`src/rtl/capp_cell_array.sv`:
```
// capp_cell_array
//   Registered content-addressable cell array. WORDS words of WIDTH bits, one
//   tag bit per word. Commands arrive on a valid/ready port; read results leave
//   on a valid/ready response port. Store and tags only change while idle, so
//   responses always reflect the array as it was when the read was accepted.
//
// Ports
//   clk, rst_n            clock, asynchronous active-low reset
//   cmd_valid/cmd_ready   command handshake
//   cmd_op                0 NOP 1 SEARCH 2 SEARCH_AND 3 SEARCH_OR
//                         4 WRITE 5 READ_OR 6 READ_EACH 7 FIRST
//   cmd_key, cmd_mask     compare/write data and bit-participation mask
//   rsp_valid/rsp_ready   response handshake
//   rsp_data, rsp_index   response word and word index (READ_EACH only)
//   rsp_last, rsp_empty   final beat, response produced with no tags set
//   tags, tag_any, tag_count  tag register and its OR / population count
//
// state  | meaning
// IDLE   | accepting commands
// RESP   | single response beat held until taken
// STREAM | READ_EACH beats, one per pending tagged word
module capp_cell_array #(
  parameter int WORDS = 8,
  parameter int WIDTH = 32,
  parameter int IDXW  = $clog2(WORDS > 1 ? WORDS : 2),
  parameter int CNTW  = $clog2(WORDS + 1)
) (
  input  logic             clk,
  input  logic             rst_n,
  input  logic             cmd_valid,
  output logic             cmd_ready,
  input  logic [2:0]       cmd_op,
  input  logic [WIDTH-1:0] cmd_key,
  input  logic [WIDTH-1:0] cmd_mask,
  output logic             rsp_valid,
  input  logic             rsp_ready,
  output logic [WIDTH-1:0] rsp_data,
  output logic [IDXW-1:0]  rsp_index,
  output logic             rsp_last,
  output logic             rsp_empty,
  output logic [WORDS-1:0] tags,
  output logic             tag_any,
  output logic [CNTW-1:0]  tag_count
);

  typedef enum logic [2:0] {
    OP_NOP        = 3'd0,
    OP_SEARCH     = 3'd1,
    OP_SEARCH_AND = 3'd2,
    OP_SEARCH_OR  = 3'd3,
    OP_WRITE      = 3'd4,
    OP_READ_OR    = 3'd5,
    OP_READ_EACH  = 3'd6,
    OP_FIRST      = 3'd7
  } op_e;

  typedef enum logic [1:0] {
    IDLE   = 2'd0,
    RESP   = 2'd1,
    STREAM = 2'd2
  } state_e;

  state_e           state;
  logic [WIDTH-1:0] store [WORDS];
  logic [WORDS-1:0] pending;
  logic [WORDS-1:0] match;
  logic [WORDS-1:0] pend_next;
  logic [WIDTH-1:0] or_data;
  logic             accept;

  // Index of the lowest set bit; 0 when the vector is empty.
  function automatic logic [IDXW-1:0] low_idx(input logic [WORDS-1:0] v);
    logic [IDXW-1:0] r;
    r = '0;
    for (int i = WORDS - 1; i >= 0; i--) begin
      if (v[i]) r = IDXW'(i);
    end
    return r;
  endfunction

  // True when at most one bit is set (caller guarantees at least one).
  function automatic logic one_left(input logic [WORDS-1:0] v);
    return (v & (v - WORDS'(1))) == '0;
  endfunction

  assign cmd_ready = (state == IDLE);
  assign accept    = cmd_valid && cmd_ready;
  assign tag_any   = |tags;
  // Clearing the lowest pending bit yields the set still owed after this beat.
  assign pend_next = pending & (pending - WORDS'(1));

  always_comb begin
    match = '0;
    for (int w = 0; w < WORDS; w++) begin
      match[w] = ((store[w] ^ cmd_key) & cmd_mask) == '0;
    end
  end

  always_comb begin
    or_data = '0;
    for (int w = 0; w < WORDS; w++) begin
      if (tags[w]) or_data = or_data | store[w];
    end
  end

  always_comb begin
    tag_count = '0;
    for (int w = 0; w < WORDS; w++) begin
      tag_count = tag_count + CNTW'(tags[w]);
    end
  end

  always_ff @(posedge clk or negedge rst_n) begin
    if (!rst_n) begin
      state     <= IDLE;
      tags      <= '0;
      pending   <= '0;
      rsp_valid <= 1'b0;
      rsp_data  <= '0;
      rsp_index <= '0;
      rsp_last  <= 1'b0;
      rsp_empty <= 1'b0;
      for (int w = 0; w < WORDS; w++) begin
        store[w] <= '0;
      end
    end else begin
      case (state)
        IDLE: begin
          if (accept) begin
            case (op_e'(cmd_op))
              OP_SEARCH:     tags <= match;
              OP_SEARCH_AND: tags <= tags & match;
              OP_SEARCH_OR:  tags <= tags | match;
              OP_WRITE: begin
                for (int w = 0; w < WORDS; w++) begin
                  if (tags[w]) store[w] <= (store[w] & ~cmd_mask) | (cmd_key & cmd_mask);
                end
              end
              // Two's-complement trick isolates the lowest set bit.
              OP_FIRST:      tags <= tags & (~tags + WORDS'(1));
              OP_READ_OR: begin
                rsp_valid <= 1'b1;
                rsp_data  <= or_data;
                rsp_index <= '0;
                rsp_last  <= 1'b1;
                rsp_empty <= ~tag_any;
                state     <= RESP;
              end
              OP_READ_EACH: begin
                rsp_valid <= 1'b1;
                if (tag_any) begin
                  pending   <= tags;
                  rsp_data  <= store[low_idx(tags)];
                  rsp_index <= low_idx(tags);
                  rsp_last  <= one_left(tags);
                  rsp_empty <= 1'b0;
                  state     <= STREAM;
                end else begin
                  rsp_data  <= '0;
                  rsp_index <= '0;
                  rsp_last  <= 1'b1;
                  rsp_empty <= 1'b1;
                  state     <= RESP;
                end
              end
              default: ;
            endcase
          end
        end
        RESP: begin
          if (rsp_ready) begin
            rsp_valid <= 1'b0;
            state     <= IDLE;
          end
        end
        STREAM: begin
          if (rsp_ready) begin
            if (rsp_last) begin
              rsp_valid <= 1'b0;
              pending   <= '0;
              state     <= IDLE;
            end else begin
              pending   <= pend_next;
              rsp_data  <= store[low_idx(pend_next)];
              rsp_index <= low_idx(pend_next);
              rsp_last  <= one_left(pend_next);
            end
          end
        end
        default: state <= IDLE;
      endcase
    end
  end

endmodule

```
`config.mk`:
```
export PLATFORM = ihp-sg13g2
export DESIGN_NAME = capp_cell_array
export DESIGN_NICKNAME = d
export VERILOG_FILES = /design/src/rtl/capp_cell_array.sv
export SDC_FILE = /design/constraint.sdc
export NUM_CORES = 1
export LEC_CHECK = 0
export ABC_CLOCK_PERIOD_IN_PS = 3800
export BUFFER_PORTS_ARGS = -buffer_cell sg13g2_buf_2
export CAP_MARGIN = 40
export CELL_PAD_IN_SITES_DETAIL_PLACEMENT = 0
export CELL_PAD_IN_SITES_GLOBAL_PLACEMENT = 1
export CORE_UTILIZATION = 40
export CTS_CLUSTER_DIAMETER = 120
export CTS_CLUSTER_SIZE = 5
export DETAILED_ROUTE_END_ITERATION = 6
export GPL_ROUTABILITY_DRIVEN = 0
export PLACE_DENSITY = 0.72
export SLEW_MARGIN = 20
export SYNTH_ARGS = -nofsm -noshare
export SYNTH_HDL_FRONTEND = slang
export SYNTH_SLANG_ARGS = --single-unit
```
`constraint.sdc`:
```
create_clock -name clk -period 3.8 [get_ports clk]
set_input_delay 0.76 -clock clk [delete_from_list [all_inputs] [get_ports clk]]
set_output_delay 0.76 -clock clk [all_outputs]
set_load 0.05 [all_outputs]
```
==> results.tsv, run 1 <==
metric	value	unit
clock-root-buffer	buf_16	
yosys_warnings	1	
dieHeight	372	µm
rows	88	
dieArea	139000	µm²
initial_utilization	0.406	
worstPathMaxFanout	8	
path_common_cell	buf_1	
p_leak	4.26	µW
switching_share	0.239	
min_from	rsp_index[1]	
metal4_usage	0.0118	
final.setup.worst_slack	0.989	ns
ant_nets	0	
yosysTopAreaCell	dfrbpq_1	
drc	0	
slew_violations	0	
max_freq	356	MHz
first_iter_violations	2547	
area_delta_synth_final	6.19	%
cts.clk_slew.worst_paths	0.02	ns
crit_type	register to register	
cts_tree	done	
r2r-start	pending[2]	
cts_num_sinks	312	
grt_pass1_wl	202000	µm
grt_pass1_vias	23100	
regArea	15300	µm²
use_metal3	0.226	
period_needed	2.81	ns
r2r_cells	11	
max-slew-margin-rel	0.638	
syn_area	45500	µm²
grt_usage	0.133	
final_util	0.431	
ir_worst_vdd	11.0	mV
numCtsBuffers	80	
antenna_cells	0	
die_w	372	µm
pwr-share-seq	0.452	
coreArea	112000	µm²
min_to	rsp_index[1]	
fillCellCount	6758	
start_kind	register	
critical-path-max-stage-delay	0.43	ns
path_cells	buf_1 > nor4_2 > xnor2_1 > a221oi_1 > a21o_1 > buf_1 > buf_1 > buf_1 > mux2_1 > a221oi_1 > a22oi_1	
synth.distinct_cells	34	
critPathBufInv	4	
timing.hold.ws	0.302	ns
cts_setup_buffers	0	
yosysTopAreaCellShare	0.336	
vias_per_cell	7.90	
grt_max_degree	17	
min_period_over_period	0.740	
ctsHtreeMaxLevel	4	
violations	max-fanout violations	
hpwl	113000	µm
end_kind	register	
ctsHoldBuffers	0	
switching_power	2650	µW
status	finished, violations left	
wl_per_cell	47.3	µm
p_comb_frac	0.149	
fin_nets	3117	
clkPwrFrac	0.398	
slowest_stage	a21o_1	
tightestPinTransition	0.908	ns
fanout_violations	1	
finalClockSkew	0.0137	ns
io_pins	123	
seq_area_frac_synth	0.336	
p_int	8440	µW
grt-ovfl-total	0	
synth-seq-cells	312	
syn_inst	3031	
path_delay_family	compound AO/OA/AOI/OAI gates	
setup_violations	0	
ys.flop_type	dfrbpq_1	
r2r_end	rsp_data[12]	
drive_above_1_share	0.0775	
holdPathStages	2	
max_cap_violations	0	
cts_buffer_depth	3	
power_density	230	nW/µm²
fin_tns_setup	0	ns
numPortBuffers	122	
wl_metal4	13100	µm
synth_common_cells	458 x buf_1, 320 x a22oi_1, 320 x mux2_1	
syn_nets	3102	
avgSynthCellArea	15.0	µm²
cp_data_arrival_time	3.00	ns
metal2Wirelength	61300	µm
firstDrtPassIters	5	
post-place-ws	0.853	ns
rsz0062_at_grt	no	
vias	24100	
multi_input_area	23900	µm²
antenna_found_initial	0	
hold_class	register to register	
fin_area	48300	µm²
placed_cell_area	44600	µm²
cp-startpoint	pending[2]	
route.final.wire_length	144000	µm
taps	0	
rrSetupSlack	0.99	ns
grt.busiest_layer	Metal2	
metal3_length	67800	µm
yosysMostFrequentCell	buf_1	
cts_resized	0	
clock_latency	0.34	ns
cp.required	3.99	ns
finalHoldViolCount	0	
netlist_top_cells_area	dfrbpq_1 34%, mux2_1 13%, xor2_1 8.3%, a22oi_1 7.6%, buf_1 7.3%	
grt.metal2_usage	0.295	
state kept, by name, indices dropped and copies added (netlist names):
register	count
store	256
rsp_data	32
pending	8
tags	8
rsp_index	3
state	2
rsp_empty	1
rsp_last	1
rsp_valid	1
power groups by stage:
stage | Combinational (µW) | Sequential, µW | Clock, µW
2_1_floorplan | 883 | 5180 | 0
3_3_place_gp | 1610 | 5050 | 0
3_5_place_dp | 1630 | 5050 | 0
4_1_cts | 1630 | 5020 | 4400
5_1_grt | 1750 | 5050 | 4550
6_report | 1660 | 5020 | 4420
worst min-delay path: stages (launching register included):
cell	delay [ns]
dfrbpq_1	0.17
inv_1	0.03
o21ai_1	0.06
area by class of cell:
class | instances | share of cell area
Multi-Input combinational cell | 1883 | 0.495
Sequential cell | 312 | 0.316
Timing Repair Buffer | 517 | 0.0835
Clock buffer | 82 | 0.0765
Inverter | 252 | 0.0284
logic make-up (layout without fill, tap and decap cells):
logic type | count (synthesis) | after routing | share of synthesized area
compound gates | 640 | 640 | 0.155
buf+inv | 836 | 851 | 0.138
simple gates | 605 | 605 | 0.115
flops | 312 | 312 | 0.336
mux | 371 | 371 | 0.170
xor+xnor | 267 | 267 | 0.0852
cell usage in the layout (no fill, tap or decap), types with 24 or more instances in the layout:
| master | synthesis | routed |
|---|---|---|
| a21o_1 | 24 | 24 |
| a21oi_1 | 77 | 77 |
| a221oi_1 | 110 | 110 |
| a22oi_1 | 320 | 320 |
| buf_1 | 458 | 375 |
| buf_16 | 1 | 81 |
| buf_2 | 71 | 139 |
| dfrbpq_1 | 312 | 312 |
| inv_1 | 252 | 252 |
| mux2_1 | 320 | 320 |
| mux4_1 | 51 | 51 |
| nand2_1 | 302 | 302 |
| nand2b_1 | 41 | 41 |
| nand3_1 | 48 | 48 |
| nand4_1 | 61 | 61 |
| nor2_1 | 36 | 36 |
| o21ai_1 | 109 | 109 |
| xor2_1 | 260 | 260 |
metrics by stage:
stage | power, µW | instances
2_1_floorplan | 6060 | 3031
3_3_place_gp | 6660 | 2964
3_5_place_dp | 6680 | 2964
4_1_cts | 11100 | 3046
5_1_grt | 11300 | 3046
6_report | 11100 | 3046
routing by layer:
layer   vias to the layer above  share of wire
Metal2                    11500           0.43
Metal3                     1747           0.47
Metal5                        -          0.014
Metal1                    10700              -
Metal4                      124          0.091
worst max-delay path by stage:
stage	end	cells after the start
4_1_cts	rsp_data[13]	10
3_5_place_dp	store[245]	9
3_3_place_gp	store[245]	9
2_1_floorplan	tag_count[2]	8
5_1_grt	rsp_data[17]	9
6_report	rsp_data[12]	11
(Power assumes the default switching activity.)
==> run 2, diff against run 1 <==
--- a/config.mk
+++ b/config.mk
@@ -5,7 +5,7 @@
 export SDC_FILE = /design/constraint.sdc
 export NUM_CORES = 1
 export LEC_CHECK = 0
-export ABC_CLOCK_PERIOD_IN_PS = 3800
+export ABC_CLOCK_PERIOD_IN_PS = 2500
 export BUFFER_PORTS_ARGS = -buffer_cell sg13g2_buf_2
 export CAP_MARGIN = 40
 export CELL_PAD_IN_SITES_DETAIL_PLACEMENT = 0
@@ -15,7 +15,7 @@
 export CTS_CLUSTER_SIZE = 5
 export DETAILED_ROUTE_END_ITERATION = 6
 export GPL_ROUTABILITY_DRIVEN = 0
-export PLACE_DENSITY = 0.72
+export PLACE_DENSITY = 0.74
 export SLEW_MARGIN = 20
 export SYNTH_ARGS = -nofsm -noshare
 export SYNTH_HDL_FRONTEND = slang
==> constraint.sdc (replaced) <==
create_clock -name clk -period 2.5 [get_ports clk]
set_input_delay 0.5 -clock clk [delete_from_list [all_inputs] [get_ports clk]]
set_output_delay 0.5 -clock clk [all_outputs]
set_load 0.05 [all_outputs]
==> run 2 against run 1 <==
  * The run still ends with max-fanout violations unresolved
  * Combinational power increased by 52%
  * Final cell count increased by 1.5%
  * Die area unchanged
  * Clock-buffer cell count unchanged
  * Sequential share of layout area decreased by 0.39 points
  * Non-clock buffer count increased by 46
  * Total power increased by 52%
  * Setup slack got worse by 0.80 ns
  * Hold slack got worse by 0.0080 ns
  * Clock power increased by 52%
==> results.tsv, run 2 (synthesis results as in run 1) <==
metric	value	unit	change
status	finished, violations left		
violations	max-fanout violations		
rrSetupSlack	0.20	ns	-0.79 ns
largest_registers	store (256), rsp_data (32)		
taps	0		unchanged
finalHoldViolCount	0		unchanged
slowest_stage	dfrbpq_2		
numCtsBuffers	80		unchanged
worstPathMaxFanout	6		-2
ir_worst_vdd	26.8	mV	+140%
fin_tns_setup	0	ns	unchanged
path_delay_family	buffers and inverters		
max_cap_violations	0		unchanged
cts.clk_slew.worst_paths	0.02	ns	about the same
holdPathStages	2		unchanged
mostFrequentLayoutCell	buf_1		
grt_pass1_wl	200000	µm	-1.3%
dieArea	139000	µm²	unchanged
die_w	372	µm	unchanged
grt_pass1_vias	23300		+0.57%
power_density	344	nW/µm²	+50%
cts_buffer_depth	3		unchanged
rows	88		unchanged
largest_register_ffs	256		unchanged
initial_utilization	0.406		unchanged
regMostFlops	store		
hold_class	register to register		
final_util	0.437		+0.00549
p_leak	4.22	µW	-0.78%
vias_per_cell	7.86		-0.51%
critical-path-max-stage-delay	0.24	ns	-0.19 ns
hpwl	112000	µm	-0.90%
timing.hold.ws	0.294	ns	-0.00797 ns
tightestPinTransition	0.558	ns	-0.350 ns
area_delta_synth_final	7.55	%	
coreArea	112000	µm²	unchanged
fin_area	48900	µm²	+1.3%
vias	24300		+0.99%
io_pins	123		unchanged
antenna_cells	0		unchanged
cts_tree	done		
cp.required	2.00	ns	-1.99 ns
cts_num_sinks	312		unchanged
route.final.wire_length	142000	µm	-1.4%
drive_above_1_share	0.0928		+0.0153
end_kind	primary output		
setup_violations	0		unchanged
slew_violations	0		unchanged
crit_type	register to primary output		
critPathBufInv	3		-1
dieHeight	372	µm	unchanged
grt_max_degree	17		unchanged
max-slew-margin-rel	0.778		+0.140
cp_data_arrival_time	1.81	ns	-1.19 ns
path_cells	buf_2 > buf_1 > a21oi_1 > nor2_1 > a21o_1 > a22oi_1 > nand3b_1 > a21oi_1 > nor3_1 > buf_2		
start_kind	register		
ant_nets	0		unchanged
fin_nets	3163		+1.5%
antenna_found_initial	0		unchanged
first_iter_violations	2770		+8.8%
numPortBuffers	122		unchanged
fanout_violations	1		unchanged
max_freq	432	MHz	
placedCellCount	3010		+1.6%
r2r_cells	10		-1
cp.depth	10		-1
min_period_over_period	0.925		
rsz0062_at_grt	no		
grt_usage	0.130		-0.00265
clock-root-buffer	buf_16		
firstDrtPassIters	6		+1
finalClockSkew	0.0144	ns	+0.000703 ns
mostFrequentLayoutCells	372 x buf_1, 320 x a22oi_1, 320 x mux2_1, 311 x dfrbpq_1, 302 x nand2_1		
grt-ovfl-total	0		unchanged
placed_cell_area	45200	µm²	+1.4%
clock_latency	0.33	ns	about the same
drc	0		unchanged
period_needed	2.31	ns	
wl_per_cell	46.0	µm	-2.9%
layoutNonFillerInstCount	3092		+1.5%
ctsHoldBuffers	0		unchanged
ctsHtreeMaxLevel	4		unchanged
run 2: final cells by class:
class	instances	area (µm²)
Clock buffer	82	3700
Fill cell	6789	63200
Inverter	252	1370
Multi-Input combinational cell	1883	23900
Sequential cell	312	15300
Timing Repair Buffer	563	4640
run 2: tightest hold or removal path, cell delays in order (launching register included):
cell and delay [ns]:
dfrbpq_1 0.17, nand2_1 0.04, o21ai_1 0.04
run 2: final timing paths:
kind	from	to
min in group asynchronous	rst_n	store[134]
hold reg to reg	rsp_index[0]	rsp_index[0]
hold / removal	rsp_index[0]	rsp_index[0]
max in group asynchronous	rst_n	store[10]
setup reg to reg	pending[3]	rsp_data[12]
setup / recovery	tags[5]	tag_count[2]
run 2: per-stage QoR:
stage                     setup slack (ns)  power [µW]
after detailed placement             0.141       10100
after global placement               0.137       10100
after global routing               0.00480       17300
after floorplan                      0.263        9220
final                                0.187       16900
after CTS                           0.0303       16800
run 2: routing by layer:
metal	wire length [µm]	GRT usage	part of all wire
Metal5	2850	0.00460	0.020
Metal2	59100	0.285	0.42
Metal3	66000	0.222	0.46
Metal4	14200	0.0144	0.10
run 2: what timing repair did:
action / 4_1_cts / 5_1_grt
gates resized for setup: 0 / 3
hold endpoints to repair: 0 / 0
setup buffers: 0 / 0
endpoints found under the setup margin: 0 / 2
run 2: power by group:
group	internal [µW]	switching [µW]
Combinational	812	1710
Sequential	7310	300
Clock	4720	1990
==> run 3, diff against run 2 <==
--- a/config.mk
+++ b/config.mk
@@ -5,6 +5,7 @@
 export SDC_FILE = /design/constraint.sdc
 export NUM_CORES = 1
 export LEC_CHECK = 0
+export ABC_AREA = 1
 export ABC_CLOCK_PERIOD_IN_PS = 2500
 export BUFFER_PORTS_ARGS = -buffer_cell sg13g2_buf_2
 export CAP_MARGIN = 40
@@ -15,7 +16,7 @@
 export CTS_CLUSTER_SIZE = 5
 export DETAILED_ROUTE_END_ITERATION = 6
 export GPL_ROUTABILITY_DRIVEN = 0
-export PLACE_DENSITY = 0.74
+export PLACE_DENSITY = 0.78
 export SLEW_MARGIN = 20
 export SYNTH_ARGS = -nofsm -noshare
 export SYNTH_HDL_FRONTEND = slang
==> run 3 against run 2 <==
  * The run ends with max-fanout violations, negative setup slack unresolved
  * Flip-flop and latch count is the same
  * Synthesized area grew 1.5%
  * Register-to-register slack lost 0.04 ns
  * Hold slack lost 0.0032 ns
  * Non-clock buffer count grew 31
  * Die area grew 1.3%
  * Design area grew 3.5%
  * Critical path type unchanged
  * Largest cell class unchanged
  * Highest routed layer unchanged
==> results.tsv, run 3 <==
metric	value	unit	change
die_w	375	µm	+0.66%
status	finished, violations left		
regMostFlops	store		
vias_per_cell	7.20		-8.5%
synth.distinct_cells	33		-2.9%
cp_data_arrival_time	2.03	ns	+0.22 ns
switching_share	0.373		+0.136
syn_inst	3987		+32%
netlist_top_cells_area	dfrbpq_1 33%, nand2_1 16%, o21ai_1 15%, a21oi_1 10%, buf_1 5.0%		
syn_area	46200	µm²	+1.5%
total_power	24900	µW	+47%
synth_common_cells	1015 x nand2_1, 754 x o21ai_1, 520 x a21oi_1		
start_kind	register		
max-slew-margin-rel	0.808		+0.0300
numCtsBuffers	80		unchanged
ctsHtreeMaxLevel	4		unchanged
area_delta_synth_final	9.72	%	
mostFrequentLayoutCells	1014 x nand2_1, 754 x o21ai_1, 519 x a21oi_1, 388 x buf_1, 315 x inv_1		
worstPathMaxFanout	8		+2
fillCellCount	7239		+6.6%
drc	0		unchanged
end_kind	primary output		
hpwl	127000	µm	+13%
min_period_over_period	1.01		+0.0879
p_int	15600	µW	+21%
mostFrequentLayoutCell	nand2_1		
first_iter_violations	3217		+16%
ir_worst_vdd	45.6	mV	+70%
finalClockSkew	0.0111	ns	-0.00330 ns
dieArea	140000	µm²	+1.3%
coreArea	114000	µm²	+1.9%
tightestPinTransition	0.482	ns	-0.0752 ns
io_pins	123		unchanged
synth-seq-cells	312		unchanged
fin_nets	4282		+35%
post-place-ws	0.180	ns	+0.0394 ns
wl_metal4	17200	µm	+21%
finalHoldViolCount	0		unchanged
largest_register_ffs	256		unchanged
pwr-share-seq	0.361		-0.091
taps	0		unchanged
yosys_warnings	1		unchanged
grt_max_degree	17		unchanged
drive_above_1_share	0.0781		-0.0147
metal2Wirelength	67000	µm	+13%
slew_violations	0		unchanged
ctsHoldBuffers	0		unchanged
yosysMostFrequentCell	nand2_1		
hold_class	register to register		
antenna_cells	0		unchanged
crit_type	register to primary output		
yosysTopAreaCell	dfrbpq_1		
grt_pass1_wl	223000	µm	+12%
setup_violations	3		+3
yosysTopAreaCellShare	0.331		-0.00492
ant_nets	0		unchanged
metal3_length	75300	µm	+14%
ys.flop_type	dfrbpq_1		
antenna_found_initial	0		unchanged
grt_usage	0.144		+0.0140
avgSynthCellArea	11.6	µm²	-23%
clkPwrFrac	0.272		-0.127
use_metal3	0.245		+0.0231
p_leak	4.19	µW	-0.76%
switching_power	9280	µW	+130%
clock_latency	0.33	ns	about the same
seq_area_frac_synth	0.331		-0.00492
metal4_usage	0.00883		-0.00561
grt.busiest_layer	Metal2		
largest_registers	store (256), rsp_data (32)		
cts_num_sinks	312		unchanged
syn_nets	4058		+31%
max_cap_violations	0		unchanged
cts_tree	done		
cts_buffer_depth	3		unchanged
wl_per_cell	38.3	µm	-17%
placedCellCount	4115		+37%
final.setup.worst_slack	-0.0331	ns	-0.220 ns
numPortBuffers	122		unchanged
vias	30300		+25%
firstDrtPassIters	7		+1
final_util	0.444		+0.00708
multi_input_area	24900	µm²	+3.9%
p_comb_frac	0.367		+0.217
grt_pass1_vias	26600		+14%
violations	max-fanout violations, negative setup slack		
clock-root-buffer	buf_16		
dieHeight	375	µm	+0.66%
layoutNonFillerInstCount	4211		+36%
max_freq	395	MHz	-8.7%
grt.metal2_usage	0.328		+0.0426
rsz0062_at_grt	yes		
period_needed	2.53	ns	+0.220 ns
fanout_violations	1		unchanged
route.final.wire_length	161000	µm	+14%
rows	89		+1.1%
initial_utilization	0.404		-0.00158
grt-ovfl-total	0		unchanged
timing.hold.ws	0.291	ns	-0.00318 ns
power_density	491	nW/µm²	+42%
cp.required	2.00	ns	about the same
regArea	15300	µm²	about the same
cts.clk_slew.worst_paths	0.02	ns	about the same
## run 3: what timing repair did
item	4_1_cts	5_1_grt
gates resized for setup	9	2
endpoints found under the setup margin	4	3
pin swaps	4	3
setup buffers	13	1
## run 3: power by group through the flow
| stage | Sequential [µW] | Clock, µW | Combinational, µW |
|---|---|---|---|
| 2_1_floorplan | 8920 | 0 | 6040 |
| 3_3_place_gp | 9000 | 0 | 8690 |
| 3_5_place_dp | 9000 | 0 | 8780 |
| 4_1_cts | 8960 | 6750 | 8840 |
| 5_1_grt | 9060 | 6960 | 9760 |
| 6_report | 8970 | 6760 | 9120 |
## run 3: logic make-up (layout without fill, tap and decap cells)
| logic type | Yosys count | count (layout) | share of synthesized area |
|---|---|---|---|
| AND/OR/NAND/NOR | 1504 | 1504 | 0.254 |
| AO/OA/AOI/OAI | 1367 | 1367 | 0.278 |
| buffers and inverters | 781 | 1005 | 0.130 |
| flip-flops | 312 | 312 | 0.331 |
| XOR/XNOR | 23 | 23 | 0.00723 |
## run 3: through the flow
step	TNS, ns	area, µm²
finish	-0.0805	50600
global route	-0.571	50600
CTS	-0.00535	50600
detailed placement	0	46800
global placement	0	46800
floorplan	0	46200
## run 3: final timing paths
kind / from / endpoint / slack (ns) / depth (start not counted)
worst min register to register: store[180] / store[180] / 0.29 / 2
worst max register to register: tags[3] / rsp_data[16] / 0.16 / 15
worst max-delay path: tags[1] / tag_count[1] / -0.03 / 13
worst min-delay path: store[180] / store[180] / 0.29 / 2
min in group asynchronous: rst_n / store[96] / 0.74 / 2
max in group asynchronous: rst_n / pending[3] / 1.22 / 4
## run 3: layout make-up
cell class,count,share of cell area
flip-flops and latches,312,0.302
clock buffers,82,0.0730
repair buffers,594,0.0963
inverters,329,0.0376
multi-input cells,2894,0.491
## run 3: worst max-delay path: stages, from the launching register on
cell and delay (ns):
dfrbpq_2 0.26, inv_16 0.06, nand2_2 0.04, nand2_2 0.05, xnor2_1 0.08, buf_2 0.11, xnor2_1 0.13, xnor2_1 0.17
xnor2_1 0.15, nor2_1 0.07, nor2_2 0.09, xor2_1 0.19, xor2_1 0.18, buf_8 0.12
## run 3: routing by layer
metal | share of wire | up-vias
Metal1 | - | 13900
Metal2 | 0.42 | 14400
Metal3 | 0.47 | 1931
Metal4 | 0.11 | 141
Metal5 | 0.012 | -
